===== src/rtl/tmma_seq_pkg.sv =====
// Shared definitions for the TMMA row sequencer: field widths, instruction
// type encodings, FSM state type and the latched-instruction record.
package tmma_seq_pkg;

  localparam int TINST_TYPE_WIDTH     = 2;
  localparam int TLOAD_DATAW_WIDTH    = 4;
  localparam int TMMA_PRECISION_WIDTH = 3;
  localparam int ADDR_WIDTH           = 32;
  localparam int DATAW_SH_W           = $clog2(TLOAD_DATAW_WIDTH);

  localparam logic [TINST_TYPE_WIDTH-1:0] TINST_TYPE_TMMA       = 2'd0;
  localparam logic [TINST_TYPE_WIDTH-1:0] TINST_TYPE_PRELOADC   = 2'd1;
  localparam logic [TINST_TYPE_WIDTH-1:0] TINST_TYPE_POSTSTOREC = 2'd2;
  localparam logic [TINST_TYPE_WIDTH-1:0] TINST_TYPE_PRELOADA   = 2'd3;

  typedef enum logic [1:0] {
    ST_IDLE  = 2'd0,
    ST_SEQ   = 2'd1,
    ST_DRAIN = 2'd2
  } seq_state_e;

  typedef struct packed {
    logic [TINST_TYPE_WIDTH-1:0]     itype;
    logic [TLOAD_DATAW_WIDTH-1:0]    dataw;
    logic [ADDR_WIDTH-1:0]           addr0;
    logic [ADDR_WIDTH-1:0]           addr1;
    logic [TMMA_PRECISION_WIDTH-1:0] precision;
    logic                            acc;
  } tmma_inst_t;

  // Element size is one-hot in bytes; the highest set bit wins if it is not.
  function automatic logic [DATAW_SH_W-1:0] dataw_log2(input logic [TLOAD_DATAW_WIDTH-1:0] dw);
    logic [DATAW_SH_W-1:0] r;
    r = '0;
    for (int i = 0; i < TLOAD_DATAW_WIDTH; i++)
      if (dw[i]) r = DATAW_SH_W'(i);
    return r;
  endfunction

endpackage


===== src/rtl/tmma_seq_if.sv =====
// Issue bus, row-request bus and status of the TMMA sequencer.
// slave = the sequencer side, master = upstream issue logic plus the array.
interface tmma_seq_if
  import tmma_seq_pkg::*;
#(
    parameter int IDX_W = 4
) ();

    logic                            issue_tmma_valid_i;
    logic                            issue_tmma_ready_o;
    logic [TINST_TYPE_WIDTH-1:0]     issue_tmma_type_i;
    logic [TLOAD_DATAW_WIDTH-1:0]    issue_tmma_data_width_i;
    logic [ADDR_WIDTH-1:0]           issue_tmma_addr0_i;
    logic [ADDR_WIDTH-1:0]           issue_tmma_addr1_i;
    logic [TMMA_PRECISION_WIDTH-1:0] issue_tmma_precision_i;
    logic                            issue_tmma_acc_i;

    logic                            row_req_vld_o;
    logic                            row_req_rdy_i;
    logic [TINST_TYPE_WIDTH-1:0]     row_req_type_o;
    logic [TMMA_PRECISION_WIDTH-1:0] row_req_precision_o;
    logic                            row_req_acc_o;
    logic [ADDR_WIDTH-1:0]           row_req_addr0_o;
    logic [ADDR_WIDTH-1:0]           row_req_addr1_o;
    logic [IDX_W-1:0]                row_req_idx_o;
    logic                            row_req_last_o;

    logic                            busy_o;
    logic                            done_o;

    modport slave (
        input  issue_tmma_valid_i, issue_tmma_type_i, issue_tmma_data_width_i,
               issue_tmma_addr0_i, issue_tmma_addr1_i, issue_tmma_precision_i,
               issue_tmma_acc_i, row_req_rdy_i,
        output issue_tmma_ready_o, row_req_vld_o, row_req_type_o, row_req_precision_o,
               row_req_acc_o, row_req_addr0_o, row_req_addr1_o, row_req_idx_o,
               row_req_last_o, busy_o, done_o
    );

    modport master (
        output issue_tmma_valid_i, issue_tmma_type_i, issue_tmma_data_width_i,
               issue_tmma_addr0_i, issue_tmma_addr1_i, issue_tmma_precision_i,
               issue_tmma_acc_i, row_req_rdy_i,
        input  issue_tmma_ready_o, row_req_vld_o, row_req_type_o, row_req_precision_o,
               row_req_acc_o, row_req_addr0_o, row_req_addr1_o, row_req_idx_o,
               row_req_last_o, busy_o, done_o
    );

endinterface


===== src/rtl/tmma_seq_addr_gen.sv =====
// Per-row address generation: base + idx * (TMMA_COLS << log2(element bytes)),
// wrapping modulo 2^ADDR_WIDTH.
module tmma_seq_addr_gen
  import tmma_seq_pkg::*;
#(
    parameter int TMMA_COLS = 16,
    parameter int IDX_W     = 4
) (
    input  logic [ADDR_WIDTH-1:0]        base0,
    input  logic [ADDR_WIDTH-1:0]        base1,
    input  logic [TLOAD_DATAW_WIDTH-1:0] dataw,
    input  logic [IDX_W-1:0]             idx,
    output logic [ADDR_WIDTH-1:0]        addr0,
    output logic [ADDR_WIDTH-1:0]        addr1
);

    logic [ADDR_WIDTH-1:0] stride;
    logic [ADDR_WIDTH-1:0] offs;

    assign stride = ADDR_WIDTH'(TMMA_COLS) << dataw_log2(dataw);
    assign offs   = ADDR_WIDTH'(idx) * stride;
    assign addr0  = base0 + offs;
    assign addr1  = base1 + offs;

endmodule


===== src/rtl/tmma_seq.sv =====
// TMMA row sequencer: accepts one instruction, issues TMMA_ROWS row requests,
// waits DRAIN_CYCLES idle cycles, then pulses done_o and returns to IDLE.
module tmma_seq
  import tmma_seq_pkg::*;
#(
    parameter int TMMA_ROWS    = 16,
    parameter int TMMA_COLS    = 16,
    parameter int DRAIN_CYCLES = 16
) (
    input  logic      clk,
    input  logic      rst_n,
    tmma_seq_if.slave io
);

    localparam int IDX_W      = (TMMA_ROWS > 1) ? $clog2(TMMA_ROWS) : 1;
    localparam int DRAIN_W    = (DRAIN_CYCLES > 1) ? $clog2(DRAIN_CYCLES) : 1;
    localparam int DRAIN_LAST = (DRAIN_CYCLES > 0) ? DRAIN_CYCLES - 1 : 0;

    seq_state_e        state, state_nx;
    logic [IDX_W-1:0]  idx, idx_nx;
    logic [DRAIN_W-1:0] drain_cnt, drain_nx;
    tmma_inst_t        inst;
    logic              accept, row_hs, last, done;

    assign accept = (state == ST_IDLE) && io.issue_tmma_valid_i;
    assign last   = (state == ST_SEQ) && (idx == IDX_W'(TMMA_ROWS - 1));
    assign row_hs = (state == ST_SEQ) && io.row_req_rdy_i;

    always_ff @(posedge clk) begin
        if (!rst_n) begin
            state     <= ST_IDLE;
            idx       <= '0;
            drain_cnt <= '0;
            inst      <= '0;
        end else begin
            state     <= state_nx;
            idx       <= idx_nx;
            drain_cnt <= drain_nx;
            if (accept) begin
                inst.itype     <= io.issue_tmma_type_i;
                inst.dataw     <= io.issue_tmma_data_width_i;
                inst.addr0     <= io.issue_tmma_addr0_i;
                inst.addr1     <= io.issue_tmma_addr1_i;
                inst.precision <= io.issue_tmma_precision_i;
                inst.acc       <= io.issue_tmma_acc_i;
            end
        end
    end

    always_comb begin
        state_nx = state;
        idx_nx   = idx;
        drain_nx = drain_cnt;
        done     = 1'b0;
        case (state)
            ST_IDLE: begin
                if (io.issue_tmma_valid_i) begin
                    state_nx = ST_SEQ;
                    idx_nx   = '0;
                end
            end
            ST_SEQ: begin
                if (row_hs) begin
                    if (last) begin
                        // idx parks at 0 so idle outputs show the row-0 address
                        idx_nx   = '0;
                        drain_nx = '0;
                        if (DRAIN_CYCLES == 0) begin
                            state_nx = ST_IDLE;
                            done     = 1'b1;
                        end else begin
                            state_nx = ST_DRAIN;
                        end
                    end else begin
                        idx_nx = idx + 1'b1;
                    end
                end
            end
            ST_DRAIN: begin
                if (drain_cnt == DRAIN_W'(DRAIN_LAST)) begin
                    state_nx = ST_IDLE;
                    drain_nx = '0;
                    done     = 1'b1;
                end else begin
                    drain_nx = drain_cnt + 1'b1;
                end
            end
            default: state_nx = ST_IDLE;
        endcase
    end

    tmma_seq_addr_gen #(
        .TMMA_COLS(TMMA_COLS),
        .IDX_W    (IDX_W)
    ) u_addr_gen (
        .base0(inst.addr0),
        .base1(inst.addr1),
        .dataw(inst.dataw),
        .idx  (idx),
        .addr0(io.row_req_addr0_o),
        .addr1(io.row_req_addr1_o)
    );

    assign io.issue_tmma_ready_o  = (state == ST_IDLE);
    assign io.row_req_vld_o       = (state == ST_SEQ);
    assign io.row_req_type_o      = inst.itype;
    assign io.row_req_precision_o = inst.precision;
    assign io.row_req_acc_o       = inst.acc;
    assign io.row_req_idx_o       = idx;
    assign io.row_req_last_o      = last;
    assign io.busy_o              = (state != ST_IDLE);
    // An edge with reset asserted aborts the instruction, so no retire pulse.
    assign io.done_o              = done && rst_n;

endmodule


===== src/flat_wrapper.sv =====
// flat-port wrapper written by rule: the top's interface ports become plain ports
module tmma_seq_flat import tmma_seq_pkg::*;
#(
    parameter int TMMA_ROWS    = 16,
    parameter int TMMA_COLS    = 16,
    parameter int DRAIN_CYCLES = 16
)
  (clk, rst_n, io_issue_tmma_valid_i, io_issue_tmma_type_i, io_issue_tmma_data_width_i, io_issue_tmma_addr0_i, io_issue_tmma_addr1_i, io_issue_tmma_precision_i, io_issue_tmma_acc_i, io_row_req_rdy_i, io_issue_tmma_ready_o, io_row_req_vld_o, io_row_req_type_o, io_row_req_precision_o, io_row_req_acc_o, io_row_req_addr0_o, io_row_req_addr1_o, io_row_req_idx_o, io_row_req_last_o, io_busy_o, io_done_o);
  tmma_seq_if #(.IDX_W(4)) io_i ();
  input  logic clk;
  input  logic rst_n;
  input wire logic [$bits(io_i.issue_tmma_valid_i)-1:0] io_issue_tmma_valid_i;
  input wire logic [$bits(io_i.issue_tmma_type_i)-1:0] io_issue_tmma_type_i;
  input wire logic [$bits(io_i.issue_tmma_data_width_i)-1:0] io_issue_tmma_data_width_i;
  input wire logic [$bits(io_i.issue_tmma_addr0_i)-1:0] io_issue_tmma_addr0_i;
  input wire logic [$bits(io_i.issue_tmma_addr1_i)-1:0] io_issue_tmma_addr1_i;
  input wire logic [$bits(io_i.issue_tmma_precision_i)-1:0] io_issue_tmma_precision_i;
  input wire logic [$bits(io_i.issue_tmma_acc_i)-1:0] io_issue_tmma_acc_i;
  input wire logic [$bits(io_i.row_req_rdy_i)-1:0] io_row_req_rdy_i;
  output wire logic [$bits(io_i.issue_tmma_ready_o)-1:0] io_issue_tmma_ready_o;
  output wire logic [$bits(io_i.row_req_vld_o)-1:0] io_row_req_vld_o;
  output wire logic [$bits(io_i.row_req_type_o)-1:0] io_row_req_type_o;
  output wire logic [$bits(io_i.row_req_precision_o)-1:0] io_row_req_precision_o;
  output wire logic [$bits(io_i.row_req_acc_o)-1:0] io_row_req_acc_o;
  output wire logic [$bits(io_i.row_req_addr0_o)-1:0] io_row_req_addr0_o;
  output wire logic [$bits(io_i.row_req_addr1_o)-1:0] io_row_req_addr1_o;
  output wire logic [$bits(io_i.row_req_idx_o)-1:0] io_row_req_idx_o;
  output wire logic [$bits(io_i.row_req_last_o)-1:0] io_row_req_last_o;
  output wire logic [$bits(io_i.busy_o)-1:0] io_busy_o;
  output wire logic [$bits(io_i.done_o)-1:0] io_done_o;
  assign io_i.issue_tmma_valid_i = io_issue_tmma_valid_i;
  assign io_i.issue_tmma_type_i = io_issue_tmma_type_i;
  assign io_i.issue_tmma_data_width_i = io_issue_tmma_data_width_i;
  assign io_i.issue_tmma_addr0_i = io_issue_tmma_addr0_i;
  assign io_i.issue_tmma_addr1_i = io_issue_tmma_addr1_i;
  assign io_i.issue_tmma_precision_i = io_issue_tmma_precision_i;
  assign io_i.issue_tmma_acc_i = io_issue_tmma_acc_i;
  assign io_i.row_req_rdy_i = io_row_req_rdy_i;
  assign io_issue_tmma_ready_o = io_i.issue_tmma_ready_o;
  assign io_row_req_vld_o = io_i.row_req_vld_o;
  assign io_row_req_type_o = io_i.row_req_type_o;
  assign io_row_req_precision_o = io_i.row_req_precision_o;
  assign io_row_req_acc_o = io_i.row_req_acc_o;
  assign io_row_req_addr0_o = io_i.row_req_addr0_o;
  assign io_row_req_addr1_o = io_i.row_req_addr1_o;
  assign io_row_req_idx_o = io_i.row_req_idx_o;
  assign io_row_req_last_o = io_i.row_req_last_o;
  assign io_busy_o = io_i.busy_o;
  assign io_done_o = io_i.done_o;
  tmma_seq #(.TMMA_ROWS(TMMA_ROWS), .TMMA_COLS(TMMA_COLS), .DRAIN_CYCLES(DRAIN_CYCLES)) u_core (.clk(clk), .rst_n(rst_n), .io(io_i));
endmodule

===== config.mk =====
export PLATFORM = asap7
export DESIGN_NAME = tmma_seq_flat
export DESIGN_NICKNAME = d
export VERILOG_FILES = /design/src/rtl/tmma_seq_pkg.sv /design/src/rtl/tmma_seq_if.sv /design/src/rtl/tmma_seq_addr_gen.sv /design/src/rtl/tmma_seq.sv /design/src/flat_wrapper.sv
export SDC_FILE = /design/constraint.sdc
export NUM_CORES = 1
export LEC_CHECK = 0
export BUFFER_PORTS_ARGS = -buffer_cell BUFx2_ASAP7_75t_R
export CAP_MARGIN = 40
export CORE_MARGIN = 1
export CORE_UTILIZATION = 56
export CORNER = WC
export CTS_CLUSTER_SIZE = 8
export DETAILED_ROUTE_END_ITERATION = 10
export PLACE_DENSITY = 0.83
export SYNTH_ARGS = -nofsm -noshare
export SYNTH_HDL_FRONTEND = slang
export SYNTH_HIERARCHICAL = 1
export SYNTH_MINIMUM_KEEP_SIZE = 0
export SYNTH_SLANG_ARGS = --single-unit

===== constraint.sdc =====
# times in ps, capacitances in fF
create_clock -name clk -period 850 [get_ports clk]
set_clock_uncertainty 20 [all_clocks]
set_input_delay 170 -clock clk [delete_from_list [all_inputs] [get_ports clk]]
set_output_delay 170 -clock clk [all_outputs]
set_load 0.5 [all_outputs]

---- Yosys cells after proc, flatten, opt, wreduce, memory -nomap -nowiden ----
Cells that the tools add are included.
word-level totals
  register bits after elaboration ......... 84
  input bits .............................. 78
  output and inout port bits .............. 79
  logic and storage cells ................. 52
cells by class
  $add $sub $neg .......................... 4
  multipliers ............................. 1
  equality and inequality tests ........... 8
  shift operators ......................... 1
  muxes and demuxes ....................... 18
  reduce and logical (&&, ||, !) cells .... 11
operators by type and width
  cell                                                  number
  adder 32 bit                                          2
  multiplier 4 x 32 -> 32 bit                           1
  << shifter 5 x 2 -> 32 bit (first input constant)     1
  2-to-1 mux 4 bit                                      6
  case mux 4 bit (2 select lines)                       2
  2-to-1 mux 2 bit                                      6
  adder 4 x 1 -> 4 bit (second input constant)          2
  equality test 4 bit (second input constant)           2
  != test 2 x 1 -> 1 bit (second input constant)        3
  case mux 2 bit (3 select lines)                       1
  AND reduction 3 bit                                   2
  nonzero test 2 bit                                    3
  logical AND 1 bit                                     4
  AND reduction 4 bit                                   1
  2-to-1 mux 1 bit                                      3
  equality test 2 x 1 -> 1 bit (second input constant)  1
  equality test 2 bit (second input constant)           1
  zero test 2 bit                                       1
  != test 2 bit (second input constant)                 1

---- Longest topological paths before layout ----
Gate-level depths: netlist (run 1).
  word-level depth ........................ 6
  gate-level depth with buffers ........... 14
  gate-level depth less buffers ........... 14

---- By module ----
Netlist (run 1), hierarchy kept.
by module, submodules not included
  module             instances  cells an instance  area each (um2)  sequential area each (um2)
  tmma_seq           1          476                57.839           24.494
  tmma_seq_addr_gen  1          278                32.426           0.000

---- Least setup slack after synthesis (run 1) ----
Ideal clock, no wire load.
  path type ............................... reg-to-output
  from .................................... register u_core.idx[0], in the netlist u_core/io.row_req_idx_o[0]
  to ...................................... output io_row_req_addr0_o[26]
  data arrival time ....................... 618.5 ps
  data required time ...................... 660.0 ps
  slack ................................... 41.5 ps
  cell stages (with the launch flop) ...... 14
  buffers on the path ..................... 1
  path through ............................ DFFHQNx1 > INVx1 > AND2x2 > AO21x1 > AND2x2 > FAx1 > INVx1 > AO32x1 > AO21x1 > AO31x2 > AO32x1 > BUFx3 > AND4x1 > XOR2x2
between the ends
  longest elaborated chain between the ends .. 2
RTL lines
  item                         line                     text
  start, declared              tmma_seq.sv:20           logic [IDX_W-1:0] idx, idx_nx;
  start signal, assigned       tmma_seq.sv:37           idx <= idx_nx;
  multiplier 4 x 32 -> 32 bit  tmma_seq_addr_gen.sv:21  assign offs = ADDR_WIDTH'(idx) * stride;
  adder 32 bit                 tmma_seq_addr_gen.sv:22  assign addr0 = base0 + offs;
  end, declared                flat_wrapper.sv:25       output wire logic [$bits(io_i.row_req_addr0_o)-1:0] io_row_req_addr0_o;
No other way between the ends.

---- Worst setup path in the final report (run 1) ----
  from .................................... register u_core/inst[69] (netlist name)
  to ...................................... output io_row_req_addr1_o[25]
between the ends
  longest elaborated chain between the ends .. 6
RTL lines
  item                            line                     text
  2-to-1 mux 1 bit                tmma_seq_pkg.sv:36       if (dw[i]) r = DATAW_SH_W'(i);
  2-to-1 mux 2 bit (2 in series)  tmma_seq_pkg.sv:36
  << shifter 5 x 2 -> 32 bit      tmma_seq_addr_gen.sv:20  assign stride = ADDR_WIDTH'(TMMA_COLS) << dataw_log2(dataw);
  multiplier 4 x 32 -> 32 bit     tmma_seq_addr_gen.sv:21
  adder 32 bit                    tmma_seq_addr_gen.sv:23  assign addr1 = base1 + offs;
  end, declared                   flat_wrapper.sv:26       output wire logic [$bits(io_i.row_req_addr1_o)-1:0] io_row_req_addr1_o;
No other way between the ends.

==> metrics, run 1 <==
WP data required=660 ps; Vias/cell=7.080; status=finished, violations left; Slew HR=0.4050; failing checks=setup timing; DR WL/cell=1.973 um; fin crit share=1.057; Area after DPL=93.65 sq um; Ys Warns=34; 1st-pass router iterations=4; startpoint types=flip-flop; area of the die=214.7 sq um; WS Path Type=reg2out; initial DRC count=209; CP max stage delay=91 ps; CTS tree=built; Pint=0.1622 mW; P_sw=0.06698 mW; switch share=0.2907; commonest non-fill, non-tap cell in the layout=BUFx2; Max FO, Critical Path=4; Clk pwr share=0.249; worst-path cell chain=INVx2 > AND2x2 > AO21x1 > AND2x4 > FAx1 > INVx1 > AO32x1 > AO21x1 > AO31x2 > FAx1 > INVx1 > AO21x1 > NAND2x1 > XNOR2x2 > BUFx3; clk buf depth=2; non-filler instance count after layout=918; Buffers & Inverters on Critical Path=4; Slew Viols, Final=0; Final HPWL DP=1350 um; total grt overflow=0; io pins=157; sequential power share=0.453; Final Cell Area=98.24 sq um; Avg Inst Size Synth=0.1197 sq um; crit path max-delay cell type=DFFHQNx1; Worst Hold Class=reg2reg; largest net degree at the start of global routing=57; most frequent cell on the critical path=AO21x1; CTS buffer count=9; Pwr Total=0.2304 mW; drt drc=0; final wirelength=1811 um; layout net count=903; setup slack, reg-to-reg=375 ps; Max Cap Viol=0; shortest period the worst path allows=898.1 ps; vias in the first global route=6,197; worst skew pair latency=95 ps; GRT Total Usage=0.1008; layout cell share with drive strength beyond 1=0.5339; CTS Sinks=83; PwrDens=2345 mW/mm^2; Worst Setup End Kind=output port; Worst Tran Pin Value=190.4 ps; Static Leak=1248 nW; Hold Vio Cnt, Final=0; final antenna-violating net count=0; port bufs=155; FILL cells=804; final worst setup slack=-48.07 ps; Initial Util=0.5737; core area=156.3 sq um; via count=6,499; Syn Inst Count=749; Hold WS=72.74 ps; hold buffers post-CTS=0; Die Wd=14.65 um; Comb power frac=0.298; fmax=1114 MHz; Peak VDD IR=0.0008018 V; mapped cell area=89.65 sq um; Rows=46; first-pass GRT wire length=2803 um; Clock transition at path regs=39 ps; Worst Path Arrival=708 ps; H-tree level count=3; DIE HEIGHT=14.65 um; P&R area growth vs syn=9.579%; synthesized net count=831; endpoints failing setup=30; commonest cells after routing, fill and taps aside=BUFx2 (149), INVx1 (99), NAND2x1 (87); crit-path leading delay family=compound AO/OA/AOI/OAI gates; placed insts=882; number of antenna diodes=0; Setup WS pre-CTS=1.948 ps; GP Congestion=0.5902; CTS root buf=BUFx4; RSZ-0062 raised after global routing=true
-- power groups by stage --
stage                     sequential (mW)  combinational [mW]  clock (mW)
after floorplan                     0.107              0.0590           0
after global placement              0.108              0.0644           0
after detailed placement            0.108              0.0655           0
after CTS                           0.104              0.0677      0.0582
after global routing                0.105              0.0720      0.0606
final                               0.104              0.0687      0.0574
-- what timing repair did --
action	4_1_cts	5_1_grt
gates cloned	2	0
endpoints found under the setup margin	42	43
resized for setup	41	14
pin swaps	33	21
setup buffers	7	11
-- worst paths after layout --
path                                                         end  depth (start not counted)                       start
worst max-delay path                      io_row_req_addr1_o[25]                         15             u_core/inst[69]
worst min-delay path                  u_core/io.row_req_idx_o[3]                          1  u_core/io.row_req_idx_o[3]
worst max register to register  u_core/io.row_req_precision_o[0]                          4             u_core/state[1]
worst min register to register        u_core/io.row_req_idx_o[3]                          1  u_core/io.row_req_idx_o[3]
-- layer usage --
| layer | GRT usage | part of all wire | routed length [um] |
|---|---|---|---|
| M2 | 0.2137 | 0.36 | 643 |
| M3 | 0.2012 | 0.48 | 874 |
| M4 | 0.03964 | 0.11 | 199 |
| M5 | 0.03801 | 0.051 | 92 |
| M6 | 0 | 0 | 0 |
| M7 | 0 | 0 | 0 |
-- cell type report --
type	instances	area [sq um]	share of cell area
flip-flops and latches	83	24.20	0.2464
well taps	92	2.683	0.02731
inverters	107	4.797	0.04883
clock inverters	3	0.2187	0.002226
repair buffers	187	14.55	0.1481
clock buffers	13	1.516	0.01543
multi-input cells	433	50.27	0.5117
-- state kept, by name (all words and copies together), names as in the netlist --
name                           flops
u_core/drain_cnt                   4
u_core/inst                       67
u_core/io.row_req_acc_o            1
u_core/io.row_req_idx_o            4
u_core/io.row_req_precision_o      3
u_core/io.row_req_type_o           2
u_core/state                       2
-- metrics by stage --
step | util | TNS (ps)
floorplan | - | 0
global placement | 0.5993 | 0
finish | 0.6287 | -828.8
detailed placement | 0.5993 | 0
CTS | 0.6193 | -960.0
global route | 0.6287 | -1677
Note: power is estimated with default switching activity, not from simulation.
==> inputs of run 2 (changes only) <==
- PLACE_DENSITY: 0.83 -> default
- PLACE_DENSITY_LB_ADDON: default -> 0.08
==> metrics, run 2 (same netlist as run 1, synthesis figures left out) <==
status=finished, violations left (unchanged); failing checks=setup timing (unchanged); fin crit share=1.070 (was 1.057); Hold Vio Cnt, Final=0 (unchanged); commonest non-fill, non-tap cell in the layout=BUFx2 (unchanged); CTS root buf=BUFx4 (unchanged); Largest register FFs=67 (unchanged); fmax=1100 MHz (was 1114 MHz); Worst Path Arrival=719 ps (was 708 ps); via count=6,380 (was 6,499); area of the die=214.7 sq um (unchanged); DR WL/cell=1.908 um (was 1.973 um); Pwr Total=0.2431 mW (was 0.2304 mW); P&R area growth vs syn=9.026% (was 9.579%); core area=156.3 sq um (unchanged); DIE HEIGHT=14.65 um (unchanged); Static Leak=1229 nW (was 1248 nW); WS Path Type=reg2out (unchanged); first-pass GRT wire length=2789 um (was 2803 um); CTS tree=built (unchanged); 1st-pass router iterations=3 (was 4); endpoints failing setup=38 (was 30); sequential power share=0.428 (was 0.453); io pins=157 (unchanged); total grt overflow=0 (unchanged); number of antenna diodes=0 (unchanged); drt drc=0 (unchanged); worst skew pair latency=95 ps (about the same); Pint=0.1732 mW (was 0.1622 mW); PwrDens=2487 mW/mm^2 (was 2345 mW/mm^2); shortest period the worst path allows=909.3 ps (was 898.1 ps); Setup WS pre-CTS=-0.3135 ps (was 1.948 ps); CTS Sinks=83 (unchanged); Slew Viols, Final=0 (unchanged); Worst Tran Pin Value=194.3 ps (was 190.4 ps); largest net degree at the start of global routing=55 (was 57); port bufs=155 (unchanged); GP Congestion=0.5889 (was 0.5902); layout cell share with drive strength beyond 1=0.5304 (was 0.5339); layout net count=899 (was 903); Max Cap Viol=0 (unchanged); final worst setup slack=-59.32 ps (was -48.07 ps); Peak VDD IR=0.001096 V (was 0.0008018 V); clk buf depth=2 (unchanged); RSZ-0062 raised after global routing=true (unchanged); WP data required=660 ps (about the same); hold buffers post-CTS=0 (unchanged); GRT Total Usage=0.09915 (was 0.1008); Final HPWL DP=1302 um (was 1350 um); Vias/cell=6.980 (was 7.080); final antenna-violating net count=0 (unchanged); Clk pwr share=0.294 (was 0.249); Comb power frac=0.277 (was 0.298); Rows=46 (unchanged); commonest cells after routing, fill and taps aside=BUFx2 (174), INVx1 (98), NAND2x1 (87) (was BUFx2 (149), INVx1 (99), NAND2x1 (87)); Slew HR=0.3927 (was 0.4050); Die Wd=14.65 um (unchanged); Worst Setup End Kind=output port (unchanged); switch share=0.2823 (was 0.2907); Clock transition at path regs=40 ps (was 39 ps); H-tree level count=3 (unchanged); initial DRC count=226 (was 209); Worst Hold Class=reg2reg (unchanged); Area after DPL=93.71 sq um (was 93.65 sq um); FILL cells=846 (was 804); vias in the first global route=6,134 (was 6,197); startpoint types=flip-flop (unchanged); Reg with most FFs=u_core/inst (unchanged); CTS buffer count=9 (unchanged); Initial Util=0.5737 (unchanged); final wirelength=1744 um (was 1811 um); Max FO, Critical Path=4 (unchanged); Final Cell Area=97.74 sq um (was 98.24 sq um); P_sw=0.06862 mW (was 0.06698 mW)
-- run 2: cell count changes in the layout (fill, tap and decap cells not counted), sizes merged --
cell / delta
BUF: -4
-- run 2: layout make-up --
class	instances	area (sq um)	share of cell area
clock buffer	13	2.027	0.02073
clock inverter	3	0.2624	0.002685
inverter	107	4.826	0.04937
multi-input combinational	433	49.92	0.5107
sequential	83	24.20	0.2476
tap	92	2.683	0.02745
timing repair buffer	183	13.82	0.1414
-- run 2: final timing paths --
check	to	slack, ps	cells past startpoint	start
setup / recovery	io_row_req_addr1_o[25]	-59	15	u_core/inst[69]
hold / removal	u_core/io.row_req_idx_o[3]	76	1	u_core/io.row_req_idx_o[3]
setup reg to reg	u_core/inst[58]	354	4	u_core/state[1]
hold reg to reg	u_core/io.row_req_idx_o[3]	76	1	u_core/io.row_req_idx_o[3]
-- run 2: metrics by stage --
stage                     instances  utilization  TNS (ps)  hold WS [ps]
after floorplan                 749            -         0         65.77
after global placement          883       0.5996         0         72.38
after detailed placement        883       0.5996   -0.3135         74.44
after CTS                       910       0.6218     -1175         78.92
after global routing            914       0.6255     -2214         84.23
final                           914       0.6255     -1149         76.06
-- run 2: metal layers --
metal	wire [um]	track usage	vias to the layer above
M1	-	-	2559
M2	681	0.2185	3405
M3	829	0.1943	323
M4	148	0.03518	93
M5	85	0.03646	0
M6	0	0	0
M7	0	0	-
-- run 2: worst max-delay path, cell delays in order (launching register included) --
cell,delay (ps)
DFFHQNx1,92
INVx2,23
AND2x2,34
AO21x1,38
AND2x4,35
FAx1,42
INVx1,26
AO32x1,49
AO21x1,39
AO31x2,38
FAx1,42
INVx1,22
AO21x1,39
NAND2x1,20
XNOR2x2,55
BUFx2,29
-- run 2: power groups by stage --
stage / clock, mW / sequential [mW] / combinational [mW]
after global routing: 0.0751 / 0.105 / 0.0710
final: 0.0716 / 0.104 / 0.0674
after global placement: 0 / 0.108 / 0.0648
after floorplan: 0 / 0.107 / 0.0590
after CTS: 0.0721 / 0.104 / 0.0668
after detailed placement: 0 / 0.108 / 0.0653
-- run 2: what timing repair did --
item	in CTS	in global routing
cloned	2	0
setup buffers	9	4
setup endpoints to repair	46	46
gates resized for setup	16	10
pin swaps	18	6
==> inputs of run 3 (changes only) <==
- CORE_UTILIZATION: 56 -> 50
==> metrics, run 3 (same netlist as run 1, synthesis figures left out) <==
Max FO, Critical Path=6 (was 4); Die Wd=15.39 um (was 14.65 um); Static Leak=1259 nW (was 1229 nW); crit-path leading delay family=compound AO/OA/AOI/OAI gates (unchanged); Hold Vio Cnt, Final=0 (unchanged); commonest cells after routing, fill and taps aside=BUFx2 (150), INVx1 (98), NAND2x1 (87) (was BUFx2 (174), INVx1 (98), NAND2x1 (87)); Clk pwr share=0.255 (was 0.294); GRT Total Usage=0.09325 (was 0.09915); clk buf depth=2 (unchanged); M4 wire length=155 um (was 148 um); layout cell share with drive strength beyond 1=0.5356 (was 0.5304); DR WL/cell=1.990 um (was 1.908 um); switch share=0.2977 (was 0.2823); M3 wire len=856 um (was 829 um); Pint=0.1623 mW (was 0.1732 mW); Clock transition at path regs=40 ps (about the same); RSZ-0062 raised after global routing=true (unchanged); Final HPWL DP=1332 um (was 1302 um); Initial Util=0.5081 (was 0.5737); via count=6,512 (was 6,380); GP Congestion=0.5814 (was 0.5889); Rows=49 (was 46); CTS tree=built (unchanged); failing checks=setup timing (unchanged); H-tree level count=3 (unchanged); fmax=1100 MHz (about the same); Worst Hold Class=reg2reg (unchanged); setup slack, reg-to-reg=353 ps (was 354 ps); total grt overflow=0 (unchanged); FILL cells=1,036 (was 846); commonest non-fill, non-tap cell in the layout=BUFx2 (unchanged); largest net degree at the start of global routing=74 (was 55); 1st-pass router iterations=4 (was 3); drt drc=0 (unchanged); layout net count=906 (was 899); Worst Setup End Kind=output port (unchanged); startpoint types=flip-flop (unchanged); Comb power frac=0.298 (was 0.277); placed insts=888 (was 883); initial DRC count=261 (was 226); area of the die=236.9 sq um (was 214.7 sq um); number of antenna diodes=0 (unchanged); sequential power share=0.447 (was 0.428); Slew HR=0.2898 (was 0.3927); Pwr Total=0.2329 mW (was 0.2431 mW); Max Cap Viol=0 (unchanged); worst skew pair latency=94 ps (was 95 ps); final worst setup slack=-58.96 ps (was -59.32 ps); non-filler instance count after layout=927 (was 914); Worst Path Arrival=719 ps (about the same); Vias/cell=7.025 (was 6.980); final wirelength=1845 um (was 1744 um); WP data required=660 ps (about the same); Slew Viols, Final=0 (unchanged); PwrDens=2362 mW/mm^2 (was 2487 mW/mm^2); Peak VDD IR=0.0009827 V (was 0.001096 V); Reg with most FFs=u_core/inst (unchanged); port bufs=155 (unchanged); worst-path cell chain=INVx2 > AND2x2 > AO21x1 > AND2x4 > BUFx6f > FAx1 > INVx1 > AO32x1 > AO21x1 > AO31x2 > AO32x2 > AND5x1 > XOR2x2 > BUFx3 (was INVx2 > AND2x2 > AO21x1 > AND2x4 > FAx1 > INVx1 > AO32x1 > AO21x1 > AO31x2 > FAx1 > INVx1 > AO21x1 > NAND2x1 > XNOR2x2 > BUFx2); core area=176.5 sq um (was 156.3 sq um); CTS Sinks=83 (unchanged); fin crit share=1.069 (was 1.070); Area after DPL=93.75 sq um (was 93.71 sq um); Buffers & Inverters on Critical Path=4 (unchanged); Largest register FFs=67 (unchanged); crit path max-delay cell type=DFFHQNx1 (unchanged); P&R area growth vs syn=9.970% (was 9.026%); Final Cell Area=98.59 sq um (was 97.74 sq um); most frequent cell on the critical path=AO21x1 (unchanged); first-pass GRT wire length=2952 um (was 2789 um); hold buffers post-CTS=0 (unchanged); io pins=157 (unchanged); CTS buffer count=9 (unchanged); CTS root buf=BUFx4 (unchanged); status=finished, violations left (unchanged); CP max stage delay=93 ps (was 92 ps); shortest period the worst path allows=909.0 ps (was 909.3 ps); M2 wire length=745 um (was 681 um); Worst Tran Pin Value=227.3 ps (was 194.3 ps); endpoints failing setup=31 (was 38); vias in the first global route=6,285 (was 6,134); WS Path Type=reg2out (unchanged); P_sw=0.06933 mW (was 0.06862 mW); DIE HEIGHT=15.39 um (was 14.65 um); final antenna-violating net count=0 (unchanged)
## run 3: cell count changes in the layout (fill, tap and decap cells not counted), sizes merged
| cell | delta |
|---|---|
| BUF | +6 |
| INV | +1 |
## run 3: stage by stage
| stage | setup slack [ps] | util | setup TNS [ps] | hold slack, ps |
|---|---|---|---|---|
| finish | -58.96 | 0.5587 | -1361 | 76.27 |
| global route | -94.36 | 0.5587 | -2429 | 80.41 |
| CTS | -67.32 | 0.5506 | -1260 | 78.58 |
| detailed placement | 1.136 | 0.5313 | 0 | 74.32 |
| global placement | 4.596 | 0.5313 | 0 | 72.99 |
| floorplan | 41.51 | - | 0 | 65.77 |
## run 3: worst paths after layout
| check | start | endpoint | cells after the start |
|---|---|---|---|
| setup / recovery | u_core/inst[69] | io_row_req_addr0_o[30] | 14 |
| hold / removal | u_core/io.row_req_idx_o[3] | u_core/io.row_req_idx_o[3] | 1 |
| setup reg to reg | u_core/state[1] | u_core/inst[64] | 3 |
| hold reg to reg | u_core/io.row_req_idx_o[3] | u_core/io.row_req_idx_o[3] | 1 |
## run 3: cell type report
type	count	area (sq um)	share of cell area
clock buffers	12	1.400	0.01420
clock inverters	4	0.3791	0.003845
inverters	107	4.855	0.04925
multi-input cells	433	50.10	0.5081
flip-flops and latches	83	24.20	0.2455
well taps	98	2.858	0.02899
repair buffers	190	14.80	0.1501
## run 3: repair_timing
action	4_1_cts	5_1_grt
setup endpoints to repair	46	42
pin swaps	44	26
endpoints found under the hold margin	0	0
setup buffers	9	11
resized for setup	44	13
gates cloned	2	1
## run 3: power groups by stage
stage,sequential (mW),clock [mW],combinational (mW)
2_1_floorplan,0.107,0,0.0590
3_3_place_gp,0.108,0,0.0651
3_5_place_dp,0.108,0,0.0655
4_1_cts,0.104,0.0605,0.0680
5_1_grt,0.105,0.0635,0.0731
6_report,0.104,0.0595,0.0693
## run 3: routing by layer
metal,vias up,GRT usage,part of all wire
M7,-,0,0
M3,373,0.1787,0.46
M6,0,0,0
M2,3479,0.2114,0.40
M1,2572,-,-
M4,88,0.03032,0.084
M5,0,0.03575,0.048
